[config.mk]
export PLATFORM = ihp-sg13g2
export DESIGN_NAME = mrv32_mem_arbiter
export DESIGN_NICKNAME = d
export VERILOG_FILES = /design/src/rtl/mrv32_pkg.sv /design/src/rtl/mrv32_rr_pick2.sv /design/src/rtl/mrv32_mem_arbiter.sv
export SDC_FILE = /design/constraint.sdc
export NUM_CORES = 1
export LEC_CHECK = 0
export BUFFER_PORTS_ARGS = -buffer_cell sg13g2_buf_2
export CORE_MARGIN = 20
export CORE_UTILIZATION = 41
export DETAILED_ROUTE_END_ITERATION = 10
export PLACE_DENSITY = 0.79
export SLEW_MARGIN = 10
export SYNTH_ARGS = -nofsm -noshare
export SYNTH_HDL_FRONTEND = slang
export SYNTH_HIERARCHICAL = 1
export SYNTH_SLANG_ARGS = --single-unit
[constraint.sdc]
create_clock -name clk -period 1.67 [get_ports clk]
set_input_delay 0.167 -clock clk [delete_from_list [all_inputs] [get_ports clk]]
set_output_delay 0.167 -clock clk [all_outputs]
set_load 0.03 [all_outputs]
[src/rtl/mrv32_pkg.sv]
// Shared types and constants for the mrv32 core slice.
// The memory arbiter's state and grant encodings live here.
package mrv32_pkg;

  localparam int unsigned ADDR_WIDTH = 32;

  localparam int unsigned ARB_TIMEOUT_DEFAULT = 256;

  typedef enum logic [1:0] {
    ARB_IDLE,
    ARB_REQ,
    ARB_WAIT
  } arb_state_t;

  typedef enum logic {
    ARB_SEL_A,
    ARB_SEL_B
  } arb_sel_t;

endpackage

[src/rtl/mrv32_rr_pick2.sv]
// Two-way round-robin pick: a lone requester wins; on contention the
// requester that was not granted last time wins.
module mrv32_rr_pick2
  import mrv32_pkg::*;
(
  input  logic     req_a,
  input  logic     req_b,
  input  arb_sel_t last_gnt,
  output logic     any_req,
  output arb_sel_t winner
);

  always_comb begin
    any_req = req_a | req_b;
    winner  = ARB_SEL_A;
    if (req_a && req_b) begin
      winner = (last_gnt == ARB_SEL_A) ? ARB_SEL_B : ARB_SEL_A;
    end else if (req_b) begin
      winner = ARB_SEL_B;
    end
  end

endmodule

[src/rtl/mrv32_mem_arbiter.sv]
// Shares one single-ported memory between fetch (A) and LSU (B) ports,
// one transaction outstanding, with a response timeout.
module mrv32_mem_arbiter
  import mrv32_pkg::*;
#(
  parameter int unsigned ADDR_WIDTH     = mrv32_pkg::ADDR_WIDTH,
  parameter int unsigned TIMEOUT_CYCLES = ARB_TIMEOUT_DEFAULT,
  parameter int unsigned CNT_WIDTH      = $clog2(TIMEOUT_CYCLES + 1)
) (
  input  logic                  clk,
  input  logic                  rst,
  input  logic                  a_valid,
  input  logic [ADDR_WIDTH-1:0] a_addr,
  input  logic [31:0]           a_wdata,
  input  logic [3:0]            a_wstrb,
  output logic [31:0]           a_rdata,
  output logic                  a_rvalid,
  input  logic                  b_valid,
  input  logic [ADDR_WIDTH-1:0] b_addr,
  input  logic [31:0]           b_wdata,
  input  logic [3:0]            b_wstrb,
  output logic [31:0]           b_rdata,
  output logic                  b_rvalid,
  output logic                  m_valid,
  output logic [ADDR_WIDTH-1:0] m_addr,
  output logic [31:0]           m_wdata,
  output logic [3:0]            m_wstrb,
  input  logic                  m_ready,
  input  logic [31:0]           m_rdata,
  input  logic                  m_rvalid,
  output logic                  timeout_err,
  output logic                  busy
);

  // A zero timeout still needs a legal one-bit counter.
  localparam int unsigned CW = (CNT_WIDTH == 0) ? 1 : CNT_WIDTH;
  localparam logic [CW-1:0] TO_LAST =
    (TIMEOUT_CYCLES == 0) ? '0 : CW'(TIMEOUT_CYCLES - 1);

  arb_state_t    state;
  arb_sel_t      gnt;
  arb_sel_t      last_gnt;
  logic [CW-1:0] cnt;

  logic     any_req;
  arb_sel_t winner;
  logic     resp_ok;
  logic     to_fire;
  logic     done;

  mrv32_rr_pick2 u_pick (
    .req_a    (a_valid),
    .req_b    (b_valid),
    .last_gnt (last_gnt),
    .any_req  (any_req),
    .winner   (winner)
  );

  always_comb begin
    resp_ok = ((state == ARB_REQ) && m_ready && m_rvalid) ||
              ((state == ARB_WAIT) && m_rvalid);
    to_fire = (TIMEOUT_CYCLES != 0) && (state == ARB_WAIT) &&
              (cnt == TO_LAST) && !m_rvalid;
    done        = resp_ok | to_fire;
    a_rvalid    = done && (gnt == ARB_SEL_A);
    b_rvalid    = done && (gnt == ARB_SEL_B);
    a_rdata     = (resp_ok && (gnt == ARB_SEL_A)) ? m_rdata : '0;
    b_rdata     = (resp_ok && (gnt == ARB_SEL_B)) ? m_rdata : '0;
    timeout_err = to_fire;
    busy        = (state != ARB_IDLE);
  end

  always_ff @(posedge clk or posedge rst) begin
    if (rst) begin
      state    <= ARB_IDLE;
      gnt      <= ARB_SEL_A;
      last_gnt <= ARB_SEL_A;
      cnt      <= '0;
      m_valid  <= 1'b0;
      m_addr   <= '0;
      m_wdata  <= '0;
      m_wstrb  <= '0;
    end else begin
      case (state)
        ARB_IDLE: begin
          if (any_req) begin
            gnt     <= winner;
            m_valid <= 1'b1;
            m_addr  <= (winner == ARB_SEL_B) ? b_addr  : a_addr;
            m_wdata <= (winner == ARB_SEL_B) ? b_wdata : a_wdata;
            m_wstrb <= (winner == ARB_SEL_B) ? b_wstrb : a_wstrb;
            state   <= ARB_REQ;
          end
        end
        ARB_REQ: begin
          if (m_ready) begin
            m_valid <= 1'b0;
            cnt     <= '0;
            if (m_rvalid) begin
              last_gnt <= gnt;
              state    <= ARB_IDLE;
            end else begin
              state <= ARB_WAIT;
            end
          end
        end
        ARB_WAIT: begin
          cnt <= cnt + CW'(1);
          if (done) begin
            last_gnt <= gnt;
            state    <= ARB_IDLE;
          end
        end
        default: state <= ARB_IDLE;
      endcase
    end
  end

endmodule
==> out/qor.csv, run 1 <==
stage;metric;value;unit
status;status;finished with violations;
critical_path;cp_num_buf_inv;2;
synth;netlist_top_cells_area;dfrbpq_1, a21oi_1, o21ai_1;
sta;timing.final.hold_violations;0;
critical_path;critPathTopFamily;simple AND/OR/NAND/NOR gates;
placement;place_inst;873;
worst_hold_path;whs_path_depth;2;
placement;port_buffers;310;
grt;grt_pass1_wl;34100;um
synth;synth_compound_gate_area_share;0.169;
grt;use_metal3;0.165;
synth;synth_top_area_frac;0.500;
power;seqPwrFrac;0.461;
power;pwr-share-comb;0.281;
drt;routed_wl;23200;um
synth;ys_types;23;
synth;synth_comb_area_leader;simple AND/OR/NAND/NOR gates;
clock_tree;cts_root_buffer;buf_8;
power;netSwitchingFraction;0.284;
synth;yosysWarnings;4;
synth;seq_area_frac_synth;0.500;
critical_path;ff2ff_setup_slack;0.47;ns
critical_path;crit_slowest_cell;dfrbpq_1;
sta;finalCritPeriodShare;0.934;
power;cellLeakagePower;533;nW
synth;syn_area_per_cell;15.3;um^2
floorplan;die_h;180;um
worst_hold_path;holdPathEnd;state[1];
sta;worst_slew_pin_slew;0.225;ns
power;intPower;5.79;mW
grt;top_usage_layer;Metal2;
grt;metal2_usage;0.220;
placement;place_area;11000;um^2
placement;dp_hpwl;20100;um
drt;vias;4637;
synth;synth_top_cell_by_area;dfrbpq_1;
grt;grt.metal4_usage;0;
power;clkPwrFrac;0.258;
floorplan;num_tap_cells;0;
synth;ys_ff_latch;82;
clock_tree;cts_buffers;17;
clock_tree;postCtsHoldBufs;0;
drt;first_iter_violations;155;
power;p_sw;2.30;mW
power;vdd_drop_max;9.80;mV
synth;synth_xor_area_frac;0;
synth;synth-main-ff-cell;dfrbpq_1;
drt;ant_nets;0;
finish;post-route-util;0.622;
status;violations;fanout limit;
critical_path;arrival;1.39;ns
synth;yosysMostFrequentCell;dfrbpq_1;
floorplan;start_util;0.423;
finish;nets;1067;
critical_path;end_kind;output port;
floorplan;pin_count;311;
grt;grt.total_usage;0.0948;
critical_path;criticalPathCategory;reg2out;
drt;vias_per_cell;5.12;
finish;fin_area;11800;um^2
drt;dr.pass1.iters;4;
grt;antenna_found_initial;0;
sta;drv_slew;0;
power;power_density;684;nW/um^2
drt;avgRoutedWirePerCell;25.6;um
synth;synth-simple-area-share;0.257;
clock_tree;cts_tree;built;
floorplan;dieWidth;180;um
synth;syn-cell-area;8040;um^2
critical_path;r2r_cells;7;
finish;fillCellCount;1039;
sta;min_period;1.56;ns
synth;synthCells;527;
synth;muxShareOfSynthArea;0.00903;
critical_path;crit_path_cell_trace;nand2b_1, a21oi_2, nor2b_2, buf_1, and2_1, buf_2;
floorplan;die-area;32400;um^2
worst_hold_path;hp-start;m_rvalid;
sta;setup_violations;0;
sta;slew_headroom;0.910;
sta;finalSetupTns;0;ns
worst_hold_path;hp-class;in2reg;
flow_run;drv_cap;0;
critical_path;max_stage_delay;0.23;ns
placement;place_ws;0.295;ns
sta;grt_setup_unrepaired;false;
grt;grt_max_degree;17;
sta;skew;0.00190;ns
finish;diodes;0;
critical_path;worstReg2RegEnd;m_addr[1];
drt;drc;0;
synth;synthTopCellsByCount;dfrbpq_1, nand2_1, a21oi_1;
floorplan;fp-row-count;36;
floorplan;core_area;19000;um^2
finish;instances_no_fill;905;
clock_tree;clock_path_buffers;2;
synth;syn-num-nets;701;
grt;grt_overflow_total;0;
clock_tree;clk_pin_slew_worst_paths;0.03;ns
placement;gp_congestion;0.653;
sta;fin_ws;0.111;ns
clock_tree;cts.sinks;82;
critical_path;worstPathMaxFanout;8;
sta;fmax;0.641;GHz
grt;grt_pass1_vias;4824;
finish;drive_gt1_frac;0.372;
clock_tree;htree_levels;4;
critical_path;rr_startpoint;last_gnt;
finish;syn_to_final_growth;47.1;%
sta;drv_fanout;1;
critical_path;start_kind;flop;
clock_tree;clk_latency;0.29;ns
critical_path;cp.required;1.50;ns
-- repair_timing --
item | CTS | global route
setup endpoints to repair | 9 | 3
setup buffers | 0 | 1
resized for setup | 1 | 1
-- logic make-up after synthesis --
| group | after synthesis |
|---|---|
| AO/OA/AOI/OAI | 149 |
| AND/OR/NAND/NOR | 241 |
| multiplexers | 4 |
| buffers and inverters | 51 |
| flip-flops | 82 |
-- per-layer routing --
| metal | wire length, um | vias to the layer above |
|---|---|---|
| Metal5 | 0 | - |
| Metal4 | 184 | 0 |
| Metal2 | 11900 | 2065 |
| Metal3 | 11100 | 27 |
| Metal1 | - | 2545 |
-- placed cells by master (no fill, tap or decap), drive strengths merged --
master	Yosys	final
buf	42	406
dfrbpq	82	82
nand2	78	78
a21oi	75	75
o21ai	73	73
nor2b	71	71
and2	66	66
inv	9	23
nand2b	5	5
nor2	5	5
or2	4	4
nand3b	4	4
mux2	4	4
nor3	3	3
nand3	2	2
or4	2	2
a21o	1	1
nand4	1	1
-- state kept, by name, indices dropped and copies added (netlist names) --
signal and flops:
cnt 9, m_wstrb 4, state 2, gnt 1, m_addr 32, last_gnt 1
m_valid 1, m_wdata 32
-- power groups by stage --
stage	Clock [mW]	Combinational [mW]	Sequential, mW
3_3_place_gp	0	2.26	3.74
5_1_grt	2.19	2.46	3.79
4_1_cts	2.12	2.29	3.74
6_report	2.09	2.28	3.73
3_5_place_dp	0	2.29	3.75
2_1_floorplan	0	0.809	4.27
-- per-stage QoR --
stage / total power, mW / hold slack [ns]
after floorplan: 5.08 / 0.220
after global placement: 6.01 / 0.270
after detailed placement: 6.04 / 0.276
after CTS: 8.15 / 0.00450
after global routing: 8.44 / 0.00321
final: 8.09 / 0.0145
-- how the worst max path moves through the flow --
stage,to,depth (start not counted),from
floorplan,b_rvalid,6,state[1]
global placement,a_rdata[8],6,state[1]
detailed placement,a_rdata[7],6,state[1]
CTS,a_rdata[7],6,state[1]
global route,b_rdata[7],6,state[1]
finish,a_rdata[16],6,state[1]
-- layout make-up --
class	instances	area (um^2)	area share
clock buffers	17	749	0.0634
clock inverters	14	76.2	0.00645
inverters	9	50.8	0.00430
multi-input cells	394	3500	0.296
flip-flops and latches	82	4020	0.340
repair buffers	389	3430	0.290
Power figures use the tool's default switching activity.
==> run 2, diff against run 1 <==
--- a/config.mk
+++ b/config.mk
@@ -6,7 +6,7 @@
 export NUM_CORES = 1
 export LEC_CHECK = 0
 export BUFFER_PORTS_ARGS = -buffer_cell sg13g2_buf_2
-export CORE_MARGIN = 20
+export CAP_MARGIN = 40
 export CORE_UTILIZATION = 41
 export DETAILED_ROUTE_END_ITERATION = 10
 export PLACE_DENSITY = 0.79
==> run 2 against run 1 <==
Against the previous run:
- the run still ends with fanout limit unresolved
- register-to-register slack better by 0.05 ns
- highest routed layer unchanged
- critical path depth rose by 1
- core utilization up 0.52 points
- sequential power about the same
- worst setup slack lost 0.011 ns
- design area rose by 0.84%
- final cell count up 0.55%
==> out/qor.csv, run 2 (same netlist as run 1, synthesis figures left out) <==
stage;metric;value;unit;change
clock_tree;cts.sinks;82;;unchanged
grt;metal2_usage;0.226;;was 0.220
drt;first_iter_violations;201;;was 155
clock_tree;htree_levels;4;;unchanged
sta;setup_violations;0;;unchanged
grt;grt_pass1_wl;32900;um;was 34100 um
finish;reg_top3;m_addr: 32 flops, m_wdata: 32 flops, cnt: 9 flops;;unchanged
power;p_total;8.12;mW;was 8.09 mW
finish;diodes;0;;unchanged
sta;finalCritPeriodShare;0.940;;was 0.934
sta;timing.final.hold_violations;0;;unchanged
critical_path;crit_slowest_cell;dfrbpq_2;;was dfrbpq_1
floorplan;start_util;0.423;;unchanged
critical_path;critPathTopFamily;simple AND/OR/NAND/NOR gates;;unchanged
drt;routed_wl;22900;um;was 23200 um
critical_path;crit_path_cell_trace;nand3b_1, a21oi_2, nor2b_2, buf_8, buf_2, and2_1, buf_2;;was nand2b_1, a21oi_2, nor2b_2, buf_1, and2_1, buf_2
critical_path;criticalPathCategory;reg2out;;unchanged
grt;grt_max_degree;17;;unchanged
finish;mostFrequentLayoutCell;buf_2;;unchanged
placement;place_area;11000;um^2;about the same
finish;nets;1072;;was 1067
grt;grt_overflow_total;0;;unchanged
drt;drc;0;;unchanged
finish;post-route-util;0.627;;was 0.622
clock_tree;clock_path_buffers;2;;unchanged
grt;grt_pass1_vias;4700;;was 4824
drt;ant_nets;0;;unchanged
finish;fin_area;11900;um^2;was 11800 um^2
grt;top_usage_layer;Metal2;;unchanged
power;power_density;681;nW/um^2;was 684 nW/um^2
status;violations;fanout limit;;unchanged
grt;grt.metal4_usage;0.00147;;was 0
clock_tree;cts_root_buffer;buf_8;;unchanged
sta;drv_fanout;1;;unchanged
sta;finalSetupTns;0;ns;unchanged
critical_path;rr_startpoint;last_gnt;;unchanged
critical_path;cp.required;1.50;ns;about the same
sta;skew;0.00355;ns;was 0.00190 ns
floorplan;die-area;30600;um^2;was 32400 um^2
placement;port_buffers;310;;unchanged
clock_tree;clk_pin_slew_worst_paths;0.03;ns;about the same
grt;grt.total_usage;0.0966;;was 0.0948
floorplan;fp-row-count;36;;unchanged
placement;dp_hpwl;19500;um;was 20100 um
status;status;finished with violations;;unchanged
critical_path;arrival;1.40;ns;was 1.39 ns
floorplan;core_area;19000;um^2;unchanged
critical_path;cp_common_cell;buf_2;;
critical_path;crit_start;state[1];;unchanged
critical_path;start_kind;flop;;unchanged
critical_path;worstPathMaxFanout;7;;was 8
critical_path;cp_num_buf_inv;3;;was 2
drt;dr.pass1.iters;4;;unchanged
finish;fillCellCount;1057;;was 1039
floorplan;pin_count;311;;unchanged
sta;grt_setup_unrepaired;true;;was false
flow_run;drv_cap;0;;unchanged
sta;worst_slew_pin_slew;0.256;ns;was 0.225 ns
finish;final_cell_mix;buf_2, dfrbpq_1, nand2_1, a21oi_1, o21ai_1;;was buf_2, dfrbpq_1, nand2_1, a21oi_1
floorplan;num_tap_cells;0;;unchanged
sta;slew_headroom;0.898;;was 0.910
power;vdd_drop_max;11.4;mV;was 9.80 mV
grt;use_metal3;0.165;;about the same
worst_hold_path;hp-class;in2reg;;unchanged
critical_path;max_stage_delay;0.21;ns;was 0.23 ns
clock_tree;clk_latency;0.29;ns;about the same
drt;avgRoutedWirePerCell;25.1;um;was 25.6 um
sta;drv_slew;0;;unchanged
critical_path;end_kind;output port;;unchanged
clock_tree;cts_buffers;17;;unchanged
grt;antenna_found_initial;0;;unchanged
clock_tree;cts_tree;built;;unchanged
placement;gp_congestion;0.607;;was 0.653
worst_hold_path;hp-start;b_wdata[4];;was m_rvalid
sta;min_period;1.57;ns;was 1.56 ns
finish;drive_gt1_frac;0.379;;was 0.372
finish;syn_to_final_growth;48.3;%;was 47.1%
drt;vias_per_cell;5.04;;was 5.12
power;cellLeakagePower;525;nW;was 533 nW
floorplan;dieWidth;175;um;was 180 um
sta;fmax;0.637;GHz;was 0.641 GHz
drt;vias;4585;;was 4637
floorplan;die_h;175;um;was 180 um
-- run 2: cell types whose count changed in the layout (fill, tap and decap cells not counted) --
cell | before | now
dlygate4sd3_1 | 0 | 1
buf_8 | 3 | 5
dfrbpq_1 | 82 | 80
buf_2 | 314 | 316
buf_4 | 0 | 2
buf_1 | 73 | 71
dfrbpq_2 | 0 | 2
-- run 2: what timing repair did --
item                       CTS  global route
setup buffers                1             3
resized for setup            1             9
hold endpoints to repair     0             1
setup endpoints to repair   18            36
pin swaps                    0             2
hold buffers                 0             1
-- run 2: routing by layer --
metal   wire length [um]  share of wire  up-vias
Metal1                 -              -     2543
Metal2             11600           0.51     1986
Metal3             11000           0.48       56
Metal4               257          0.011        0
Metal5                 0              0        -
-- run 2: final cells by class --
| class | count | area, um^2 | area share |
|---|---|---|---|
| multi-input combinational | 394 | 3500 | 0.294 |
| clock buffer | 17 | 749 | 0.0629 |
| timing repair buffer | 394 | 3520 | 0.295 |
| sequential | 82 | 4020 | 0.337 |
| inverter | 9 | 50.8 | 0.00426 |
| clock inverter | 14 | 76.2 | 0.00639 |
-- run 2: worst min-delay path, stage by stage --
cell and delay [ns]:
buf_2 0.06, a21oi_1 0.07, o21ai_1 0.05
-- run 2: power by group --
| group | switching (mW) | internal, mW | total (mW) |
|---|---|---|---|
| Sequential | 0.213 | 3.52 | 3.73 |
| Clock | 0.640 | 1.46 | 2.10 |
| Combinational | 1.46 | 0.834 | 2.30 |
| Total | 2.32 | 5.81 | 8.12 |
-- run 2: through the flow --
step | worst slack, ns | std cells | hold WS [ns]
after global routing | -0.0278 | 910 | 0.0728
after detailed placement | 0.226 | 874 | 0.276
after global placement | 0.287 | 873 | 0.270
after CTS | 0.0248 | 906 | 0.00285
final | 0.0999 | 910 | 0.0926
after floorplan | 0.545 | 527 | 0.220
-- run 2: path summary, 6_finish.rpt --
| check | end | slack (ns) | depth (start not counted) |
|---|---|---|---|
| worst min-delay path | m_wdata[4] | 0.09 | 3 |
| max in group asynchronous | m_addr[10] | 0.98 | 5 |
| worst min register to register | m_addr[13] | 0.28 | 2 |
| min in group asynchronous | m_addr[2] | 0.14 | 2 |
| worst max-delay path | a_rdata[26] | 0.1 | 7 |
| worst max register to register | m_addr[12] | 0.52 | 7 |
==> run 3, diff against run 2 <==
--- a/config.mk
+++ b/config.mk
@@ -7,9 +7,9 @@
 export LEC_CHECK = 0
 export BUFFER_PORTS_ARGS = -buffer_cell sg13g2_buf_2
 export CAP_MARGIN = 40
-export CORE_UTILIZATION = 41
+export CORE_UTILIZATION = 45
 export DETAILED_ROUTE_END_ITERATION = 10
-export PLACE_DENSITY = 0.79
+export PLACE_DENSITY = 0.82
 export SLEW_MARGIN = 10
 export SYNTH_ARGS = -nofsm -noshare
 export SYNTH_HDL_FRONTEND = slang
==> constraint.sdc (replaced) <==
create_clock -name clk -period 1.7 [get_ports clk]
set_input_delay 0.17 -clock clk [delete_from_list [all_inputs] [get_ports clk]]
set_output_delay 0.17 -clock clk [all_outputs]
set_load 0.03 [all_outputs]
==> run 3 against run 2 <==
Against the previous run:
- the flow still finishes with violations (fanout limit)
- power decreased by 12%
- clock power decreased by 41%
- sequential share of layout area increased by 1.0 points
- sequential cell count unchanged
- combinational power hardly changed
- design area is 3.0% lower
- critical endpoint is now a_rdata[7]
==> out/qor.csv, run 3 (same netlist as run 1, synthesis figures left out) <==
stage;metric;value;unit;change
status;violations;fanout limit;;unchanged
critical_path;crit_slowest_cell;dfrbpq_2;;unchanged
sta;drv_fanout;1;;unchanged
drt;vias;4763;;was 4585
sta;fin_ws;0.104;ns;was 0.0999 ns
sta;slew_headroom;0.902;;was 0.898
floorplan;core_area;17100;um^2;was 19000 um^2
finish;fin_area;11600;um^2;was 11900 um^2
critical_path;crit_start;state[1];;unchanged
sta;drv_slew;0;;unchanged
grt;grt_pass1_vias;4800;;was 4700
finish;reg_top3;m_addr: 32 flops, m_wdata: 32 flops, cnt: 9 flops;;unchanged
drt;drt-metal2-wl;12100;um;was 11600 um
critical_path;end_kind;output port;;unchanged
drt;dr.pass1.iters;4;;unchanged
floorplan;pin_count;311;;unchanged
floorplan;die-area;28400;um^2;was 30600 um^2
power;power_density;621;nW/um^2;was 681 nW/um^2
critical_path;cp-endpoint;a_rdata[7];;was a_rdata[26]
drt;routed-wl-metal3;11100;um;was 11000 um
critical_path;ff2ff_setup_slack;0.48;ns;was 0.52 ns
floorplan;start_util;0.470;;was 0.423
sta;setup_violations;0;;unchanged
drt;avgRoutedWirePerCell;26.2;um;was 25.1 um
drt;routed_wl;23700;um;was 22900 um
critical_path;worstReg2RegEnd;m_wdata[21];;was m_addr[12]
grt;grt_pass1_wl;34200;um;was 32900 um
sta;min_period;1.60;ns;
placement;place_area;10900;um^2;was 11000 um^2
finish;final_cell_mix;buf_2, dfrbpq_1, nand2_1, a21oi_1, o21ai_1;;unchanged
clock_tree;clk_latency;0.32;ns;was 0.29 ns
sta;skew;0.00365;ns;was 0.00355 ns
grt;antenna_found_initial;0;;unchanged
finish;post-route-util;0.677;;was 0.627
placement;place_inst;867;;was 874
critical_path;cp_common_cell;buf_4;;was buf_2
finish;fillCellCount;843;;was 1057
flow_run;drv_cap;0;;unchanged
floorplan;num_tap_cells;0;;unchanged
clock_tree;htree_levels;4;;unchanged
finish;drive_gt1_frac;0.386;;was 0.379
drt;metal4_length;490;um;was 257 um
worst_hold_path;hp-class;in2reg;;unchanged
sta;hold_ws;0.0619;ns;was 0.0926 ns
sta;finalCritPeriodShare;0.939;;
critical_path;worstPathMaxFanout;8;;was 7
critical_path;arrival;1.43;ns;was 1.40 ns
placement;dp_hpwl;20100;um;was 19500 um
sta;finalSetupTns;0;ns;unchanged
status;status;finished with violations;;unchanged
power;vdd_drop_max;8.12;mV;was 11.4 mV
floorplan;die_h;169;um;was 175 um
grt;grt.total_usage;0.107;;was 0.0966
critical_path;r2r_cells;8;;was 7
clock_tree;cts_tree;built;;unchanged
power;cellLeakagePower;437;nW;was 525 nW
finish;mostFrequentLayoutCell;buf_2;;unchanged
critical_path;critPathTopFamily;simple AND/OR/NAND/NOR gates;;unchanged
critical_path;criticalPathCategory;reg2out;;unchanged
critical_path;crit_path_cell_trace;nand3b_1, a21oi_2, nor2b_2, buf_8, buf_4, and2_1, buf_4;;was nand3b_1, a21oi_2, nor2b_2, buf_8, buf_2, and2_1, buf_2
grt;grt_overflow_total;0;;unchanged
drt;drc;0;;unchanged
clock_tree;cts_buffers;17;;unchanged
critical_path;rr_startpoint;state[1];;was last_gnt
floorplan;dieWidth;169;um;was 175 um
clock_tree;cts.sinks;82;;unchanged
placement;port_buffers;310;;unchanged
clock_tree;cts_root_buffer;buf_4;;was buf_8
drt;vias_per_cell;5.26;;was 5.04
finish;syn_to_final_growth;43.9;%;was 48.3%
critical_path;worstSetupPathDepth;7;;unchanged
drt;ant_nets;0;;unchanged
placement;place_ws;0.246;ns;was 0.226 ns
sta;worst_slew_pin_slew;0.246;ns;was 0.256 ns
finish;instances_no_fill;905;;was 910
clock_tree;clock_path_buffers;2;;unchanged
critical_path;cp_num_buf_inv;3;;unchanged
sta;timing.final.hold_violations;0;;unchanged
critical_path;max_stage_delay;0.20;ns;was 0.21 ns
critical_path;start_kind;flop;;unchanged
grt;grt_max_degree;17;;unchanged
finish;nets;1067;;was 1072
drt;first_iter_violations;214;;was 201
critical_path;cp.required;1.53;ns;was 1.50 ns
floorplan;fp-row-count;34;;was 36
placement;gp_congestion;0.609;;was 0.607
sta;fmax;0.627;GHz;
finish;diodes;0;;unchanged
clock_tree;clk_pin_slew_worst_paths;0.03;ns;about the same
power;p_total;7.19;mW;was 8.12 mW
[run 3: cell types whose count changed in the layout (fill, tap and decap cells not counted)]
| cell | previous run | this run |
|---|---|---|
| buf_1 | 71 | 63 |
| buf_8 | 5 | 19 |
| buf_4 | 2 | 11 |
| and2_1 | 66 | 65 |
| buf_16 | 16 | 0 |
| and2_2 | 0 | 1 |
| buf_2 | 316 | 312 |
[run 3: how the worst min path moves through the flow]
stage,from,end,cells after the start,slack (ns)
after floorplan,m_rvalid,state[1],1,0.22
after global placement,m_wdata[1],m_wdata[1],2,0.27
after detailed placement,m_wdata[5],m_wdata[5],2,0.28
after CTS,b_wdata[5],m_wdata[5],3,0.04
after global routing,b_wdata[5],m_wdata[5],3,0.05
final,b_addr[14],m_addr[14],3,0.06
[run 3: metal layers]
layer / vias up / GRT usage / part of all wire
Metal3: 84 / 0.178 / 0.47
Metal5: - / 0 / 0
Metal2: 2141 / 0.259 / 0.51
Metal1: 2538 / - / -
Metal4: 0 / 0.00176 / 0.021
[run 3: area by class of cell]
type | instances | area, um^2 | area share
flip-flops and latches | 82 | 4020 | 0.348
repair buffers | 389 | 3520 | 0.304
multi-input cells | 394 | 3510 | 0.303
clock buffers | 17 | 392 | 0.0339
clock inverters | 14 | 76.2 | 0.00659
inverters | 9 | 50.8 | 0.00439
[run 3: worst register-to-register path: stages, from the launching register on]
cell,delay (ns)
dfrbpq_2,0.20
buf_1,0.09
or2_1,0.09
or2_1,0.16
buf_8,0.12
buf_2,0.12
buf_1,0.17
nand2_1,0.10
o21ai_1,0.04
[run 3: repair_timing]
item                                   in CTS  in global routing
endpoints found under the hold margin       1                  0
cloned                                      0                  0
setup endpoints to repair                  36                 38
setup buffers                               1                  5
resized for setup                           7                 18
pin swaps                                   0                  2
hold buffers                                1                  0
[run 3: where the power goes]
part	switching, mW	total, mW	internal [mW]
clock network	0.510	1.24	0.732
logic	1.46	2.28	0.820
registers	0.214	3.67	3.45
total	2.18	7.19	5.00
